$ cat config.mk
export PLATFORM = ihp-sg13g2
export DESIGN_NAME = ppu_vram_bus_master
export DESIGN_NICKNAME = d
export VERILOG_FILES = /design/src/rtl/ppu_bus_pkg.sv /design/src/rtl/ppu_bus_timer.sv /design/src/rtl/ppu_vram_bus_master.sv
export SDC_FILE = /design/constraint.sdc
export NUM_CORES = 1
export LEC_CHECK = 0
export BUFFER_PORTS_ARGS = -buffer_cell sg13g2_buf_2
export CORE_ASPECT_RATIO = 0.8
export CORE_MARGIN = 18
export CORE_UTILIZATION = 50
export CTS_CLUSTER_SIZE = 6
export DETAILED_ROUTE_END_ITERATION = 16
export GPL_ROUTABILITY_DRIVEN = 0
export PLACE_DENSITY = 0.85
export SLEW_MARGIN = 40
export SYNTH_ARGS = -nofsm -noshare
export SYNTH_HDL_FRONTEND = slang
export SYNTH_SLANG_ARGS = --single-unit
$ cat constraint.sdc
create_clock -name clk -period 1.52 [get_ports clk]
set_clock_uncertainty 0.2 [all_clocks]
set_input_delay 0.076 -clock clk [delete_from_list [all_inputs] [get_ports clk]]
set_output_delay 0.076 -clock clk [all_outputs]
set_load 0.01 [all_outputs]
$ cat src/rtl/ppu_bus_pkg.sv
// ppu_bus_pkg: shared types and constants for the PPU VRAM bus master.
package ppu_bus_pkg;
    typedef enum logic [2:0] {IDLE, ALE, HOLD, STROBE, RECOVER} state_t;
    localparam int AD_W        = 8;
    localparam int PA_W        = 14;
    localparam int ALE_CYC_MIN = 1;
    localparam int STB_CYC_MIN = 1;
endpackage

$ cat src/rtl/ppu_bus_timer.sv
// ppu_bus_timer: loadable down-counter that stops at zero and flags it.
module ppu_bus_timer #(
    parameter int W = 2
) (
    input  logic         clk,
    input  logic         reset,
    input  logic         load,
    input  logic [W-1:0] load_val,
    output logic         zero
);
    logic [W-1:0] cnt;
    assign zero = cnt == '0;
    always_ff @(posedge clk) begin
        if (reset) cnt <= '0;
        else if (load) cnt <= load_val;
        else if (!zero) cnt <= cnt - 1'b1;
    end
endmodule

$ cat src/rtl/ppu_vram_bus_master.sv
// ppu_vram_bus_master: multiplexed VRAM bus initiator (ALE address phase, then /RD or /WR data phase).
module ppu_vram_bus_master
    import ppu_bus_pkg::*;
#(
    parameter int ALE_CYC = 1,
    parameter int STB_CYC = 2
) (
    input  logic              clk,
    input  logic              reset,
    input  logic              req_valid,
    output logic              req_ready,
    input  logic              req_we,
    input  logic [PA_W-1:0]   req_addr,
    input  logic [AD_W-1:0]   req_wdata,
    output logic              rd_valid,
    output logic [AD_W-1:0]   rd_data,
    output logic              ale,
    output logic [AD_W-1:0]   ad_out,
    output logic              ad_oe,
    input  logic [AD_W-1:0]   ad_in,
    output logic [PA_W-AD_W-1:0] pa_hi,
    output logic              n_rd,
    output logic              n_wr
);
    localparam int ALE_N = ALE_CYC < ALE_CYC_MIN ? ALE_CYC_MIN : ALE_CYC;
    localparam int STB_N = STB_CYC < STB_CYC_MIN ? STB_CYC_MIN : STB_CYC;
    localparam int T_MAX = ALE_N > STB_N ? ALE_N : STB_N;
    localparam int TW    = $clog2(T_MAX + 1);

    state_t              state, state_n;
    logic                acc, t_load, t_zero;
    logic [TW-1:0]       t_val;
    logic                we_q, we_n;
    logic [PA_W-1:0]     addr_q, addr_n;
    logic [AD_W-1:0]     wdata_q, wdata_n;
    logic                ale_n, oe_n, nrd_n, nwr_n, rdv_n;
    logic [AD_W-1:0]     out_n;
    logic [PA_W-AD_W-1:0] pa_n;

    assign req_ready = (state == IDLE || state == RECOVER) && !reset;
    assign acc       = req_valid && req_ready;

    ppu_bus_timer #(.W(TW)) u_timer (
        .clk      (clk),
        .reset    (reset),
        .load     (t_load),
        .load_val (t_val),
        .zero     (t_zero)
    );

    always_comb begin
        state_n = state;
        t_load  = 1'b0;
        t_val   = TW'(ALE_N - 1);
        case (state)
            IDLE:    if (acc) begin state_n = ALE; t_load = 1'b1; end
            ALE:     if (t_zero) state_n = HOLD;
            HOLD:    begin state_n = STROBE; t_load = 1'b1; t_val = TW'(STB_N - 1); end
            STROBE:  if (t_zero) state_n = RECOVER;
            RECOVER: begin state_n = acc ? ALE : IDLE; t_load = acc; end
            default: state_n = IDLE;
        endcase
        // Outputs are registered, so they are computed for the state being entered.
        we_n    = acc ? req_we : we_q;
        addr_n  = acc ? req_addr : addr_q;
        wdata_n = acc ? req_wdata : wdata_q;
        ale_n   = state_n == ALE;
        oe_n    = state_n == ALE ? 1'b1 : state_n == HOLD ? ad_oe : state_n == IDLE ? 1'b0 : we_n;
        out_n   = state_n == ALE ? addr_n[AD_W-1:0] :
                  ((state_n == STROBE || state_n == RECOVER) && we_n) ? wdata_n : ad_out;
        pa_n    = state_n == ALE ? addr_n[PA_W-1:AD_W] : pa_hi;
        nrd_n   = !(state_n == STROBE && !we_n);
        nwr_n   = !(state_n == STROBE && we_n);
        rdv_n   = state_n == RECOVER && !we_n;
    end

    always_ff @(posedge clk) begin
        if (reset) begin
            state    <= IDLE;
            we_q     <= 1'b0;
            addr_q   <= '0;
            wdata_q  <= '0;
            ale      <= 1'b0;
            ad_oe    <= 1'b0;
            ad_out   <= '0;
            pa_hi    <= '0;
            n_rd     <= 1'b1;
            n_wr     <= 1'b1;
            rd_valid <= 1'b0;
            rd_data  <= '0;
        end else begin
            state    <= state_n;
            we_q     <= we_n;
            addr_q   <= addr_n;
            wdata_q  <= wdata_n;
            ale      <= ale_n;
            ad_oe    <= oe_n;
            ad_out   <= out_n;
            pa_hi    <= pa_n;
            n_rd     <= nrd_n;
            n_wr     <= nwr_n;
            rd_valid <= rdv_n;
            if (state == STROBE && t_zero && !we_q) rd_data <= ad_in;
        end
    end
endmodule

$ cat ihp-sg13g2_excerpts/config.mk
# Some lines of ihp-sg13g2/config.mk
# The design's config.mk overrides what is set with ?=.
export DONT_USE_CELLS += \
sg13g2_lgcp_1 \
sg13g2_sighold \
sg13g2_slgcp_1 \
sg13g2_dfrbp_2
export CORE_MARGIN ?= 17.5
export PLACE_DENSITY ?= 0.65
export MIN_ROUTING_LAYER    ?= Metal2
export MAX_ROUTING_LAYER    ?= Metal5
$ cat ihp-sg13g2_excerpts/tech.lef
# Some lines of ihp-sg13g2/lef/sg13g2_tech.lef
LAYER Metal2
  TYPE ROUTING ;
  DIRECTION VERTICAL ;
  PITCH 0.48 ;
  WIDTH 0.20 ;
END Metal2
LAYER Metal3
  TYPE ROUTING ;
  DIRECTION HORIZONTAL ;
  PITCH 0.42 ;
  WIDTH 0.20 ;
END Metal3
LAYER Metal4
  TYPE ROUTING ;
  DIRECTION VERTICAL ;
  PITCH 0.48 ;
  WIDTH 0.20 ;
END Metal4
LAYER Metal5
  TYPE ROUTING ;
  DIRECTION HORIZONTAL ;
  PITCH 0.42 ;
  WIDTH 0.20 ;
END Metal5
# Some lines of ihp-sg13g2/lef/sg13g2_stdcell.lef
SITE CoreSite
  CLASS CORE ;
  SIZE 0.48 BY 3.78 ;
END CoreSite
$ cat ihp-sg13g2_excerpts/setRC.tcl
# Some lines of ihp-sg13g2/setRC.tcl
# kohm/um and pF/um, for estimates until the routed wires are extracted.
set_layer_rc -layer Metal2 -resistance 2.53519E-03 -capacitance 1.69121E-04
set_layer_rc -layer Metal3 -resistance 1.54329E-03 -capacitance 1.82832E-04
set_layer_rc -layer Metal4 -resistance 6.31424E-04 -capacitance 1.66454E-04
set_layer_rc -layer Metal5 -resistance 6.84051E-04 -capacitance 8.57431E-05
set_wire_rc -signal -resistance 2.07259E-03 -capacitance 1.73072E-04
set_wire_rc -clock -resistance 2.48603E-03 -capacitance 1.44812E-04
$ cat ihp-sg13g2_excerpts/cells.lib
/* Parts of the Liberty data used for synthesis and timing (excerpt, values as in the source).
   Cells: for some kinds of gate, the type with the most instances after synthesis of the first run.
   It also covers part of the worst setup path after synthesis of the first run. Delay tables are
   given for some arcs of that path. Where several tables fit an arc's edges, the slowest sets its
   delay; tables that set no delay on this path are left out. The other tables are samples, cut to
   their first index points. Other cells, attributes and tables are omitted. */
/* ihp-sg13g2/lib/sg13g2_stdcell_typ_1p20V_25C.lib */
library (sg13g2_stdcell_typ_1p20V_25C) {
  delay_model : table_lookup;
  capacitive_load_unit (1,pf);
  leakage_power_unit : "1pW";
  time_unit : "1ns";
  voltage_unit : "1V";
  nom_temperature : 25;
  nom_voltage : 1.2;
  operating_conditions (sg13g2_stdcell_typ_1p20V_25C) {
    process : 1;
    temperature : 25;
    voltage : 1.2;
  }
  lu_table_template (TIMING_DELAY_7x7ds1) {
    variable_1 : input_net_transition;
    variable_2 : total_output_net_capacitance;
  }
  power_lut_template (passive_POWER_7x1ds1) {
    variable_1 : input_transition_time;
  }
  cell (sg13g2_a21oi_1) {
    area : 9.072;
    cell_leakage_power : 114.477;
    pin (Y) {
      direction : "output";
      function : "!((A1*A2)+B1)";
    }
    pin (A1) {
      direction : "input";
      capacitance : 0.00301392;
    }
    pin (A2) {
      direction : "input";
      capacitance : 0.00304949;
    }
    pin (B1) {
      direction : "input";
      capacitance : 0.00287829;
    }
  }
  cell (sg13g2_dfrbpq_1) {
    area : 48.9888;
    cell_leakage_power : 510.516;
    pin (Q) {
      direction : "output";
      function : "IQ";
    }
    pin (CLK) {
      direction : "input";
      capacitance : 0.00276968;
      internal_power () {
        rise_power (passive_POWER_7x1ds1) {
          index_1 ("0.0186, 0.0966, 0.174");
          values ( \
            "0.0110468, 0.0106605, 0.0106869" \
          );
        }
      }
    }
    pin (D) {
      direction : "input";
      capacitance : 0.00141962;
    }
    pin (RESET_B) {
      direction : "input";
      capacitance : 0.00508666;
    }
    ff (IQ,IQN) {
      clear : "RESET_B'";
      clocked_on : "CLK";
      next_state : "D";
    }
  }
  cell (sg13g2_inv_1) {
    area : 5.4432;
    cell_leakage_power : 63.0032;
    pin (Y) {
      direction : "output";
      function : "!(A)";
    }
    pin (A) {
      direction : "input";
      capacitance : 0.00286745;
    }
  }
  cell (sg13g2_mux2_1) {
    area : 18.144;
    pin (X) {
      direction : "output";
      function : "(!S*A0)+(S*A1)";
      timing () {
        related_pin : "S";
        timing_sense : negative_unate;
        timing_type : combinational;
        when : "(A0 * !A1)";
        cell_fall (TIMING_DELAY_7x7ds1) {
          index_1 ("0.0186, 0.0966, 0.174, 0.3294, 0.6408, 1.263, 2.5074");
          index_2 ("0.001, 0.0234, 0.039, 0.0648, 0.108, 0.18, 0.3");
          values ( \
            "0.138607, 0.204684, 0.240811, 0.299048, 0.395457, 0.555442, 0.821987", \
            "0.171992, 0.237997, 0.274246, 0.332492, 0.428918, 0.58914, 0.855724", \
            "0.193266, 0.259153, 0.295551, 0.353757, 0.450214, 0.610351, 0.876965", \
            "0.223782, 0.289763, 0.326061, 0.384371, 0.480781, 0.640974, 0.90745", \
            "0.268417, 0.334422, 0.370815, 0.429111, 0.525507, 0.685743, 0.952196", \
            "0.330238, 0.396961, 0.433315, 0.491585, 0.588106, 0.748273, 1.01484", \
            "0.412935, 0.481315, 0.517845, 0.576458, 0.672935, 0.833431, 1.0999" \
          );
        }
      }
    }
    pin (A0) {
      direction : "input";
      capacitance : 0.00278055;
    }
    pin (A1) {
      direction : "input";
      capacitance : 0.00288461;
    }
    pin (S) {
      direction : "input";
      capacitance : 0.00505031;
    }
  }
  cell (sg13g2_nand2_1) {
    area : 7.2576;
    cell_leakage_power : 81.2456;
    pin (Y) {
      direction : "output";
      function : "!(A*B)";
    }
    pin (A) {
      direction : "input";
      capacitance : 0.00288593;
    }
    pin (B) {
      direction : "input";
      capacitance : 0.00297812;
    }
  }
  cell (sg13g2_nor4_2) {
    area : 21.7728;
    pin (Y) {
      direction : "output";
      function : "!(A+B+C+D)";
      timing () {
        related_pin : "C";
        timing_sense : negative_unate;
        timing_type : combinational;
        cell_rise (TIMING_DELAY_7x7ds1) {
          index_1 ("0.0186, 0.0966, 0.174, 0.3294, 0.6408, 1.263, 2.5074");
          index_2 ("0.001, 0.0468, 0.078, 0.1296, 0.216, 0.36, 0.6");
          values ( \
            "0.0914896, 0.366506, 0.550948, 0.855455, 1.36546, 2.2153, 3.6316", \
            "0.115165, 0.392629, 0.577629, 0.883228, 1.39341, 2.24354, 3.6603", \
            "0.13108, 0.416917, 0.602156, 0.908036, 1.41844, 2.26848, 3.6865", \
            "0.153907, 0.466131, 0.653109, 0.959166, 1.47017, 2.32141, 3.73868", \
            "0.184139, 0.555214, 0.753106, 1.06475, 1.57717, 2.42881, 3.84633", \
            "0.230443, 0.693614, 0.92144, 1.25852, 1.78741, 2.64101, 4.05772", \
            "0.308915, 0.898428, 1.17894, 1.57503, 2.16212, 3.05847, 4.48963" \
          );
        }
      }
    }
    pin (A) {
      direction : "input";
      capacitance : 0.00575888;
    }
    pin (B) {
      direction : "input";
      capacitance : 0.00571716;
    }
    pin (C) {
      direction : "input";
      capacitance : 0.00567206;
    }
    pin (D) {
      direction : "input";
      capacitance : 0.00553397;
    }
  }
}
# Yosys cells after proc, flatten, opt, wreduce, memory -nomap -nowiden
# Cells that the tools add are included.
[op_classes]
addsub = 1
n_eq_ne = 10
n_mux = 18
n_reduce_logical = 19
[ops]
columns = ["op", "n"]
rows = [
  ["two-way mux 8 bit", 3],
  ["case mux 3 bit (5 select lines)", 1],
  ["two-way mux 14 bit", 1],
  ["equality test 3 x 2 -> 1 bit (second input constant)", 4],
  ["two-way mux 3 bit", 3],
  ["logical AND 1 bit", 8],
  ["two-way mux 1 bit", 7],
  ["equality test 3 x 1 -> 1 bit (second input constant)", 2],
  ["equality test 3 bit (second input constant)", 2],
  ["zero test 3 bit", 2],
  ["zero test 1 bit", 5],
  ["two-way mux 2 bit", 2],
  ["inequality test 2 bit (second input constant)", 2],
  ["case mux 1 bit (3 select lines)", 1],
  ["zero test 2 bit", 1],
  ["logical OR 1 bit", 2],
  ["nonzero test 2 bit", 1],
  ["subtractor 2 x 1 -> 2 bit (second input constant)", 1],
]
[word_totals]
reg_bits = 55
input_bits = 34
out_inout_bits = 28
word_cells = 61

# Depth between registers and ports, before layout
# Gate-level depths: netlist of the first run.
[logic_depth]
ltp_word = 11
ltp_mapped = 7
ltp_nobuf = 4

# Modules after synthesis
# Synthesis of the first run repeated with hierarchy kept, for this count alone.
[hier_totals]
hier_cells = 303
area_unflattened_um2 = 5049.4
[modules_own_cells]
columns = ["mod", "n_inst", "cells_per_inst", "area_each_um2", "seq_area_each_um2"]
rows = [
  ["ppu_vram_bus_master", 1, 292, 4868.0, 2596.4],
  ["ppu_bus_timer", 1, 11, 181.4, 98.0],
]

# Worst setup path after synthesis of the first run
# OpenSTA, ideal clock, no wires.
[synth_path]
path_type = "flip-flop to flip-flop"
start = "reg state[1]"
end = "reg rd_data[0]"
setup_ps = 122
t_arrival_ps = 1024
required_time_ps = 1198
setup_slack_ps = 173
path_stages_with_launch = 5
n_path_buf = 0
synth_period_minus_slack_ps = 1347
path_cell_list = "dfrbpq_1 > nor3_2 > a21oi_1 > nor4_2 > mux2_1"
[synth_between]
elab_chain_len = 3
[synth_rtl]
columns = ["item", "line", "rtl"]
rows = [
  ["start, declared", "ppu_vram_bus_master.sv:30", "state_t state, state_n;"],
  ["start signal, assigned", "ppu_vram_bus_master.sv:92", "state <= state_n;"],
  ["equality test 3 x 2 -> 1 bit", "ppu_vram_bus_master.sv:103", "if (state == STROBE && t_zero && !we_q) rd_data <= ad_in;"],
  ["logical AND 1 bit (2 in series)", "ppu_vram_bus_master.sv:103", ""],
  ["end signal, assigned", "ppu_vram_bus_master.sv:103", ""],
  ["end, declared", "ppu_vram_bus_master.sv:16", "output logic [AD_W-1:0] rd_data,"],
]
# Every way passes these cells.
# A chain may end at the register's enable or synchronous reset.

# Worst setup path in the final report of the first run
[layout_path]
start = "reg state[0]"
end = "reg rd_data[1]"
# The elaborated chain is that of the path after synthesis.

# Cells and area after synthesis of the first run, for the excerpt's cell types
[synth_cell_usage]
columns = ["cell", "n", "area_um2"]
rows = [
  ["dfrbpq_1", 55, 2694.4],
  ["nand2_1", 47, 341.1],
  ["a21oi_1", 42, 381.0],
  ["inv_1", 22, 119.8],
  ["mux2_1", 14, 254.0],
  ["nor4_2", 1, 21.8],
  ["types not in the excerpt (21)", 104, 1074.1],
  ["total", 285, 4886.1],
]

# Slew, load and delay along the worst setup path after synthesis of the first run
# OpenSTA, ideal clock, no wires.
[synth_path_start]
path_type = "flip-flop to flip-flop"
launch_clock_arrival_ns = 0.0000
[synth_arcs]
columns = ["cell", "arc", "edges", "in_slew_ns", "output_load_pF", "arc_delay_ns"]
rows = [
  ["dfrbpq_1", "CLK -> Q", "rise -> fall", 0.0000, 0.0188, 0.1888],
  ["nor3_2", "B -> Y", "fall -> rise", 0.0655, 0.0141, 0.1386],
  ["a21oi_1", "A2 -> Y", "rise -> fall", 0.1264, 0.0079, 0.1131],
  ["nor4_2", "C -> Y", "fall -> rise", 0.0759, 0.0408, 0.3493],
  ["mux2_1", "S -> X", "rise -> fall", 0.3963, 0.0014, 0.2346],
]
[synth_capture]
t_arrival_ns = 1.0245
required_time_ns = 1.1979
setup_slack_ns = 0.1734

==> results of run 1 <==
final timing paths:
kind,end,slack [ns]
hold reg to reg,addr_q[10],0.10
setup / recovery,rd_data[1],0.06
setup reg to reg,rd_data[1],0.06
hold / removal,pa_hi[4],0.02
final cells by class:
| type | count | area [um2] |
|---|---|---|
| multi-input combinational | 185 | 1903 |
| clock buffer | 9 | 130.6 |
| sequential | 55 | 2694 |
| fill | 446 | 2948 |
| clock inverter | 1 | 5.443 |
| inverter | 22 | 119.8 |
| tie | 55 | 399.2 |
| timing repair buffer | 127 | 1355 |
per-stage QoR:
step | setup WS [ns] | total power [mW] | TNS [ns] | util, % | hold slack (ns)
global placement | 0.1169 | 2.444 | 0 | 61.71 | 0.04925
global route | -0.01244 | 3.128 | -0.04146 | 69.15 | 0.04062
CTS | 0.02193 | 3.022 | 0 | 68.94 | 0.01442
detailed placement | 0.03617 | 2.460 | 0 | 61.71 | 0.05478
finish | 0.05790 | 3.022 | 0 | 69.15 | 0.02423
floorplan | 0.1734 | 2.324 | 0 | - | -0.01824
metal layers:
metal   share of wire, %  routed length (um)
Metal3                38                3986
Metal5                 0                   0
Metal4               3.6                 375
Metal2                58                6009
sequential cells by signal, summed over array words and instances, names as in the netlist:
name / cells
u_timer.cnt: 2
ad_oe: 1
pa_hi: 6
addr_q: 14
state: 3
wdata_q: 8
rd_valid: 1
n_rd: 1
n_wr: 1
rd_data: 8
we_q: 1
ad_out: 8
ale: 1
kinds of logic after synthesis:
kind of cell / Yosys count
other: 1
AO/OA/AOI/OAI: 66
AND/OR/NAND/NOR: 104
XOR/XNOR: 1
flip-flops: 55
buffers and inverters: 44
multiplexers: 14
where the power goes:
part / switching, mW / internal [mW] / total [mW]
Combinational: 0.215 / 0.197 / 0.412
Sequential: 0.0315 / 2.06 / 2.09
Clock: 0.300 / 0.220 / 0.520
cell usage in the layout, fill, tap and decap left out, types with 2 or more instances in the layout:
cell and count:
buf_2 65, dfrbpq_1 55, tiehi 55, nand2_1 47
a21oi_1 42, dlygate4sd3_1 34, buf_1 27, inv_1 23
nor2b_1 20, mux2_1 14, buf_4 10, and4_1 9
a21o_1 9, a221oi_1 8, nor4_1 8, o21ai_1 6
nand2b_1 4, nor2_1 3, nor3_2 2, or2_1 2
and2_1 2
timing repair:
action | CTS | global route
hold buffers | 34 | 0
endpoints found under the hold margin | 50 | 0
setup endpoints to repair | 0 | 14
resized for setup | 0 | 5
setup buffers | 0 | 1
worst register-to-register path, stage delays in order, from the launching register on:
cell	delay, ns
dfrbpq_1	0.21
nor3_2	0.22
a21oi_1	0.17
nor4_2	0.18
buf_4	0.18
mux2_1	0.18
==> impl_metrics.yaml, run 1 <==
yosys:
  yosysMostFrequentCell: "dfrbpq_1"
  ys.flop_type: "dfrbpq_1"
  syn_avg_cell_area_um2: 17.14
  yosys_register_bits: 55
  yosysTopAreaCell: "dfrbpq_1"
  synth_area_leaders: "dfrbpq_1 55%, a21oi_1 7.8%, nand2_1 7.0%, mux2_1 5.2%, nor2b_1 3.7%"
  synth_comb_area_leader: "simple AND/OR/NAND/NOR gates"
  syn_inst: 285
  synth_xor_area_share_pct: 0.2971
  yosys.area_share.simple_pct: 19.53
  synth_common_cells: "55 x dfrbpq_1, 47 x nand2_1, 42 x a21oi_1"
  ys_types: 27
  synth_compound_area_share_pct: 13.85
  synthMuxAreaShare_pct: 5.199
  syn_area_um2: 4886
  seq_area_frac_synth_pct: 55.14
  yosysWarnings: 1
  synth_top_area_share_pct: 55.14
pwr:
  peakVddDrop_v: 0.006421
  power_density_nw_per_um2: 457.3
  leakage_nw: 225.2
route:
  first_pass_iters: 4
  routed_wl_um: 10370
  drtIter0Drc: 190
  routed_via_density: 5.430
  drc: 0
  via_count: 2465
  antenna_left: 0
  wl_per_cell_um: 22.84
hold_path:
  hold_path.class: "in -> reg"
  min_from: "req_valid"
  hold_depth: 4
global_routing:
  grt_usage_pct: 7.973
  grt_util_metal2_pct: 21.91
  grt_max_degree: 9
  top_usage_layer: "Metal2"
  antenna_found_initial: 0
  use_metal4_pct: 0.2550
  grt_overflow: 0
  grt_pass1_wl_um: 16420
  gr-usage-metal3_pct: 11.15
  grt_pass1_vias: 2562
clocking:
  numCtsBuffers: 9
  clock-sinks: 55
  cts_root_buf: "buf_4"
  cts_tree: "done"
  clk_pin_slew_ns: 0.05
  clk_latency_ns: 0.24
  htree_levels: 3
  clk_path_buf_depth: 2
critical_path:
  arrival_ns: 1.38
  slowest_delay_ns: 0.22
  crit_chain: "nor3_2 > a21oi_1 > nor4_2 > buf_4 > mux2_1"
  critical_path_required_ns: 1.44
  cp_num_buf_inv: 1
  start_kind: "flop"
  crit_start: "state[0]"
  reg2reg_from: "state[0]"
  cp.depth: 5
  path_delay_family: "simple AND/OR/NAND/NOR gates"
  crit_slowest_cell: "nor3_2"
  worst_r2r_path_depth: 5
  crit_fanout: 8
  worstSetupPathType: "reg -> reg"
  end_kind: "flop"
sta:
  rsz0062_at_grt: "true"
  timing.fmax_mhz: 683.9
  relSlewSlack_pct: 87.61
  timing.final.crit_share_pct: 96.19
  layout_min_cycle_time_ns: 1.462
  finalSetupViolCount: 0
  slew_viol_final: 0
  hold_viol: 0
  drv_fanout: 0
  worstMarginPinSlew_ns: 0.3106
floorplanning:
  fp-row-count: 23
  die_x_um: 146.5
  taps: 0
  die_h_um: 124.4
  io_pins: 62
  coreArea_um2: 9556
  dieArea_um2: 18230
  initial_utilization_pct: 51.13
layout:
  antenna_cells: 0
  stdcell_count: 454
  syn_to_final_growth_pct: 35.24
  final_layout_size_suffix_gt1_share_pct: 17.62
  final_area_um2: 6608
  nets: 489
place:
  portBuffers: 61
  dp_hpwl_um: 7500
  dpl.cell_count: 409
  postPlaceCellArea_um2: 5897
outcome:
  status: "completed"
run:
  drv_cap: 0
Power figures use the tool's default switching activity.
==> run 2, diff against run 1 <==
--- a/config.mk
+++ b/config.mk
@@ -5,7 +5,7 @@
 export SDC_FILE = /design/constraint.sdc
 export NUM_CORES = 1
 export LEC_CHECK = 0
-export BUFFER_PORTS_ARGS = -buffer_cell sg13g2_buf_2
+export BUFFER_PORTS_ARGS = -buffer_cell sg13g2_buf_1
 export CORE_ASPECT_RATIO = 0.8
 export CORE_MARGIN = 18
 export CORE_UTILIZATION = 50
==> impl_metrics.yaml, run 2 (synthesis gave the netlist of run 1 again) <==
global_routing:
  grt_pass1_vias: 2576
  grt_pass1_wl_um: 16320
  grt_overflow: 0
  antenna_found_initial: 0
  grt_max_degree: 9
  grt_usage_pct: 7.951
pwr:
  power_density_nw_per_um2: 461.1
  leakage_nw: 228.2
  total_power_mw: 3.008
  peakVddDrop_v: 0.005803
floorplanning:
  die_x_um: 146.5
  fp-row-count: 23
  dieArea_um2: 18230
  taps: 0
  coreArea_um2: 9556
  io_pins: 62
  die_h_um: 124.4
  initial_utilization_pct: 51.13
layout:
  antenna_cells: 0
  layout_commonest_cell: "buf_1"
  syn_to_final_growth_pct: 33.49
  final_layout_size_suffix_gt1_share_pct: 4.595
  utilization_pct: 68.26
  multi_input_area_um2: 1907
  seq_area_um2: 2694
  largest_register: "addr_q"
  final_area_um2: 6523
  layout_common_cells: "91 x buf_1, 55 x dfrbpq_1, 55 x tiehi"
  nets: 492
  nFillCells: 452
  largest_reg_flops: 14
critical_path:
  crit_slowest_cell: "dlygate4sd3_1"
  cp.depth: 8
  crit_fanout: 5
  worstSetupPathType: "in -> reg"
  arrival_ns: 1.39
  cp_num_buf_inv: 4
  end_kind: "flop"
  critical_path_required_ns: 1.44
  cpMostUsedCell: "buf_1"
  crit_chain: "dlygate4sd3_1 > buf_1 > nor3_2 > buf_1 > a22oi_1 > buf_1 > a221oi_1 > a21o_1"
  worst_r2r_path_depth: 5
  slowest_delay_ns: 0.36
  path_delay_family: "buffers and inverters"
  start_kind: "input port"
sta:
  worstMarginPinSlew_ns: 0.2133
  rsz0062_at_grt: "true"
  timing.final.crit_share_pct: 96.62
  layout_setup_ws_ns: 0.05141
  finalSetupViolCount: 0
  drv_fanout: 0
  layout_min_cycle_time_ns: 1.469
  tns_ns: 0
  timing.fmax_mhz: 680.9
  slew_viol_final: 0
  relSlewSlack_pct: 91.49
  hold_viol: 0
place:
  dp_hpwl_um: 7503
  portBuffers: 61
  pre_cts_ws_ns: 0.07981
  postPlaceCellArea_um2: 5824
clocking:
  htree_levels: 3
  clk_path_buf_depth: 2
  cts_root_buf: "buf_4"
  cts_tree: "done"
  clk_latency_ns: 0.24
  numCtsBuffers: 9
  clk_pin_slew_ns: 0.05
  clock-sinks: 55
run:
  drv_cap: 0
route:
  topRoutingLayerUsed: "Metal4"
  via_count: 2458
  drtIter0Drc: 169
  antenna_left: 0
  wl_metal3_um: 3947
  drc: 0
  wl_per_cell_um: 22.26
  wl_metal2_um: 5802
  first_pass_iters: 4
  routed_wl_um: 10170
  wl_metal4_um: 423
  routed_via_density: 5.379
outcome:
  status: "completed"
hold_path:
  hold_path.class: "in -> reg"
  hold_depth: 4
[run 2: final cells by class]
type,instances,share of cell area (%)
flip-flops and latches,55,41.31
multi-input cells,185,29.24
repair buffers,130,19.42
tie cells,55,6.120
inverters,22,1.836
clock inverters,1,0.08345
clock buffers,9,2.003
[run 2: repair_timing]
item / CTS / global route
hold buffers: 32 / 0
setup buffers: 0 / 3
hold endpoints to repair: 49 / 0
endpoints found under the setup margin: 0 / 16
gates resized for setup: 0 / 6
[run 2: per-stage QoR]
step                      std cells  hold WS [ns]
after floorplan                 339      -0.01824
after detailed placement        412       0.05415
after global routing            457       0.05712
final                           457       0.06923
after CTS                       454       0.04442
after global placement          412       0.04052
[run 2: metal layers]
layer,track usage (%),vias to the layer above
Metal1,-,1301
Metal4,0.2040,0
Metal2,22.06,1100
Metal5,0,-
Metal3,11.00,57
[run 2: final timing paths]
path | from | endpoint | slack (ns)
max | reset | ad_out[5] | 0.05
min | req_we | rd_valid | 0.07
max reg2reg | state[1] | ad_out[1] | 0.09
min reg2reg | addr_q[12] | addr_q[12] | 0.10
[run 2: power by group]
group	switching, mW	internal (mW)
clock network	0.301	0.221
registers	0.0306	2.06
logic	0.211	0.187
total	0.543	2.46
[run 2: worst reg2reg max path, delay by kind of cell (launching register included)]
family / cells / stage delay, ns
buffers and inverters: 1 / 0.17
AND/OR/NAND/NOR: 2 / 0.42
flip-flops: 1 / 0.23
AO/OA/AOI/OAI: 2 / 0.30
==> run 3, diff against run 2 <==
--- a/config.mk
+++ b/config.mk
@@ -16,4 +16,5 @@
 export SLEW_MARGIN = 40
 export SYNTH_ARGS = -nofsm -noshare
 export SYNTH_HDL_FRONTEND = slang
+export SYNTH_HIERARCHICAL = 1
 export SYNTH_SLANG_ARGS = --single-unit
==> impl_metrics.yaml, run 3 <==
critical_path:
  end_kind: "flop"
  reg2reg_to: "pa_hi[4]"
  worst_r2r_path_depth: 7
  crit_start: "reset"
  path_delay_family: "buffers and inverters"
  crit_chain: "dlygate4sd3_1 > buf_1 > nand2b_1 > o21ai_1 > and4_2 > mux2_1"
  worstSetupPathType: "in -> reg"
  cp_num_buf_inv: 2
  cp.depth: 6
  start_kind: "input port"
  crit_end: "rd_data[6]"
  reg2reg_from: "state[0]"
  crit_slowest_cell: "dlygate4sd3_1"
  critical_path_required_ns: 1.43
  regToRegSetupSlack_ns: 0.12
  slowest_delay_ns: 0.36
  arrival_ns: 1.37
  crit_fanout: 8
yosys:
  synth_top_area_share_pct: 53.36
  syn_avg_cell_area_um2: 16.66
  synth_common_cells: "55 x dfrbpq_1, 34 x nor2_1, 31 x nor3_1"
  seq_area_frac_synth_pct: 53.36
  ys_types: 26
  yosysWarnings: 4
  yosysTopAreaCell: "dfrbpq_1"
  yosysMostFrequentCell: "dfrbpq_1"
  syn_inst: 303
  ys.flop_type: "dfrbpq_1"
  synth_area_leaders: "dfrbpq_1 53%, nor3_1 5.6%, nor2_1 4.9%, nor2b_1 4.9%, a21oi_1 4.5%"
  syn_area_um2: 5049
  yosys_register_bits: 55
sta:
  slew_viol_final: 0
  drv_fanout: 0
  finalSetupViolCount: 0
  layout_min_cycle_time_ns: 1.462
  rsz0062_at_grt: "false"
  worstMarginPinSlew_ns: 0.2648
  timing.fmax_mhz: 684.2
  hold_viol: 0
  relSlewSlack_pct: 89.44
  tns_ns: 0
  timing.final.crit_share_pct: 96.16
  holdWs_ns: 0.1012
layout:
  layout_common_cells: "87 x buf_1, 55 x dfrbpq_1, 55 x tiehi"
  layout_commonest_cell: "buf_1"
  stdcell_count: 470
  antenna_cells: 0
  syn_to_final_growth_pct: 30.61
  nets: 505
  largest_register: "addr_q"
  final_layout_size_suffix_gt1_share_pct: 4.468
  largest_reg_flops: 14
hold_path:
  hold_path.class: "reg -> reg"
clocking:
  clk_path_buf_depth: 2
  cts_root_buf: "buf_4"
  cts_tree: "done"
  numCtsBuffers: 9
  clock-sinks: 55
  clk_latency_ns: 0.23
  htree_levels: 3
  clk_pin_slew_ns: 0.05
floorplanning:
  initial_utilization_pct: 51.93
  taps: 0
  die_h_um: 125.9
  fp-row-count: 23
  coreArea_um2: 9723
  die_x_um: 148.4
  io_pins: 62
  dieArea_um2: 18680
route:
  wl_metal3_um: 4184
  via_count: 2470
  drc: 0
  antenna_left: 0
  routed_wl_um: 10240
  wl_metal4_um: 194
  topRoutingLayerUsed: "Metal4"
  wl_metal2_um: 5863
  first_pass_iters: 4
  routed_via_density: 5.255
  drtIter0Drc: 115
  wl_per_cell_um: 21.79
place:
  dp_hpwl_um: 7563
  dpl.cell_count: 426
  portBuffers: 61
pwr:
  peakVddDrop_v: 0.005584
  power_frac_clock_pct: 13.6
  p_int_mw: 2.907
  p_sw_mw: 0.9252
  power_density_nw_per_um2: 581.1
  total_power_mw: 3.833
  power_frac_seq_pct: 60.3
  pwr-share-comb_pct: 26.1
  leakage_nw: 231.6
  sw_frac_of_total_pct: 24.14
global_routing:
  grt_pass1_wl_um: 16610
  grt_overflow: 0
  grt_pass1_vias: 2660
  antenna_found_initial: 0
  grt_max_degree: 9
  grt_usage_pct: 7.749
outcome:
  status: "completed"
run:
  drv_cap: 0
## run 3: cell families after synthesis
kind of cell              Yosys count  synth area share (%)
and+or+nand+nor                   160                 29.14
DFF                                55                 53.36
AOI/OAI and AO/OA                  38                 7.760
buffers and inverters              38                 6.145
muxes                               8                 2.875
other                               3                0.4312
xor gates and xnor gates            1                0.2875
## run 3: per-stage QoR
stage / setup slack (ns) / area (um2) / util (%)
floorplan: 0.2332 / 5434 / -
global placement: 0.1493 / 5891 / 60.59
global route: 0.01140 / 6595 / 67.83
finish: 0.05840 / 6595 / 67.83
CTS: 0.02751 / 6583 / 67.70
detailed placement: 0.1060 / 5891 / 60.59
## run 3: worst min-delay path by stage
stage / startpoint / endpoint / slack [ns] / cells past startpoint
detailed placement: req_wdata[5] / wdata_q[5] / 0.05 / 3
global placement: req_wdata[5] / wdata_q[5] / 0.05 / 3
floorplan: reset / u_timer/cnt[1] / -0.07 / 1
finish: wdata_q[2] / wdata_q[2] / 0.10 / 2
global route: wdata_q[3] / wdata_q[3] / 0.13 / 2
CTS: wdata_q[2] / wdata_q[2] / 0.10 / 2
## run 3: power groups by stage
stage	Combinational [mW]	Sequential (mW)	Clock, mW
2_1_floorplan	0.657	2.34	0
3_3_place_gp	0.898	2.33	0
3_5_place_dp	0.924	2.34	0
4_1_cts	0.989	2.31	0.541
5_1_grt	1.12	2.32	0.597
6_report	1.00	2.31	0.522
## run 3: timing repair
action / 4_1_cts / 5_1_grt
hold endpoints to repair: 51 / 0
setup buffers: 0 / 0
resized for setup: 0 / 5
hold buffers: 34 / 0
endpoints found under the setup margin: 0 / 23
## run 3: layer usage
layer	vias up	GRT usage (%)
Metal5	-	0
Metal4	0	0
Metal3	28	11.73
Metal2	1102	20.29
Metal1	1340	-
## run 3: layout make-up
class,instances,area [um2]
clock buffer,9,130.6
clock inverter,1,5.443
fill,468,3128
inverter,14,76.20
multi-input combinational,207,2032
sequential,55,2694
tie,56,406.4
timing repair buffer,128,1250
## run 3: tightest hold or removal path, stage by stage (launching register included)
cell	delay [ns]
dfrbpq_1	0.18
nand2_1	0.03
a21oi_1	0.05
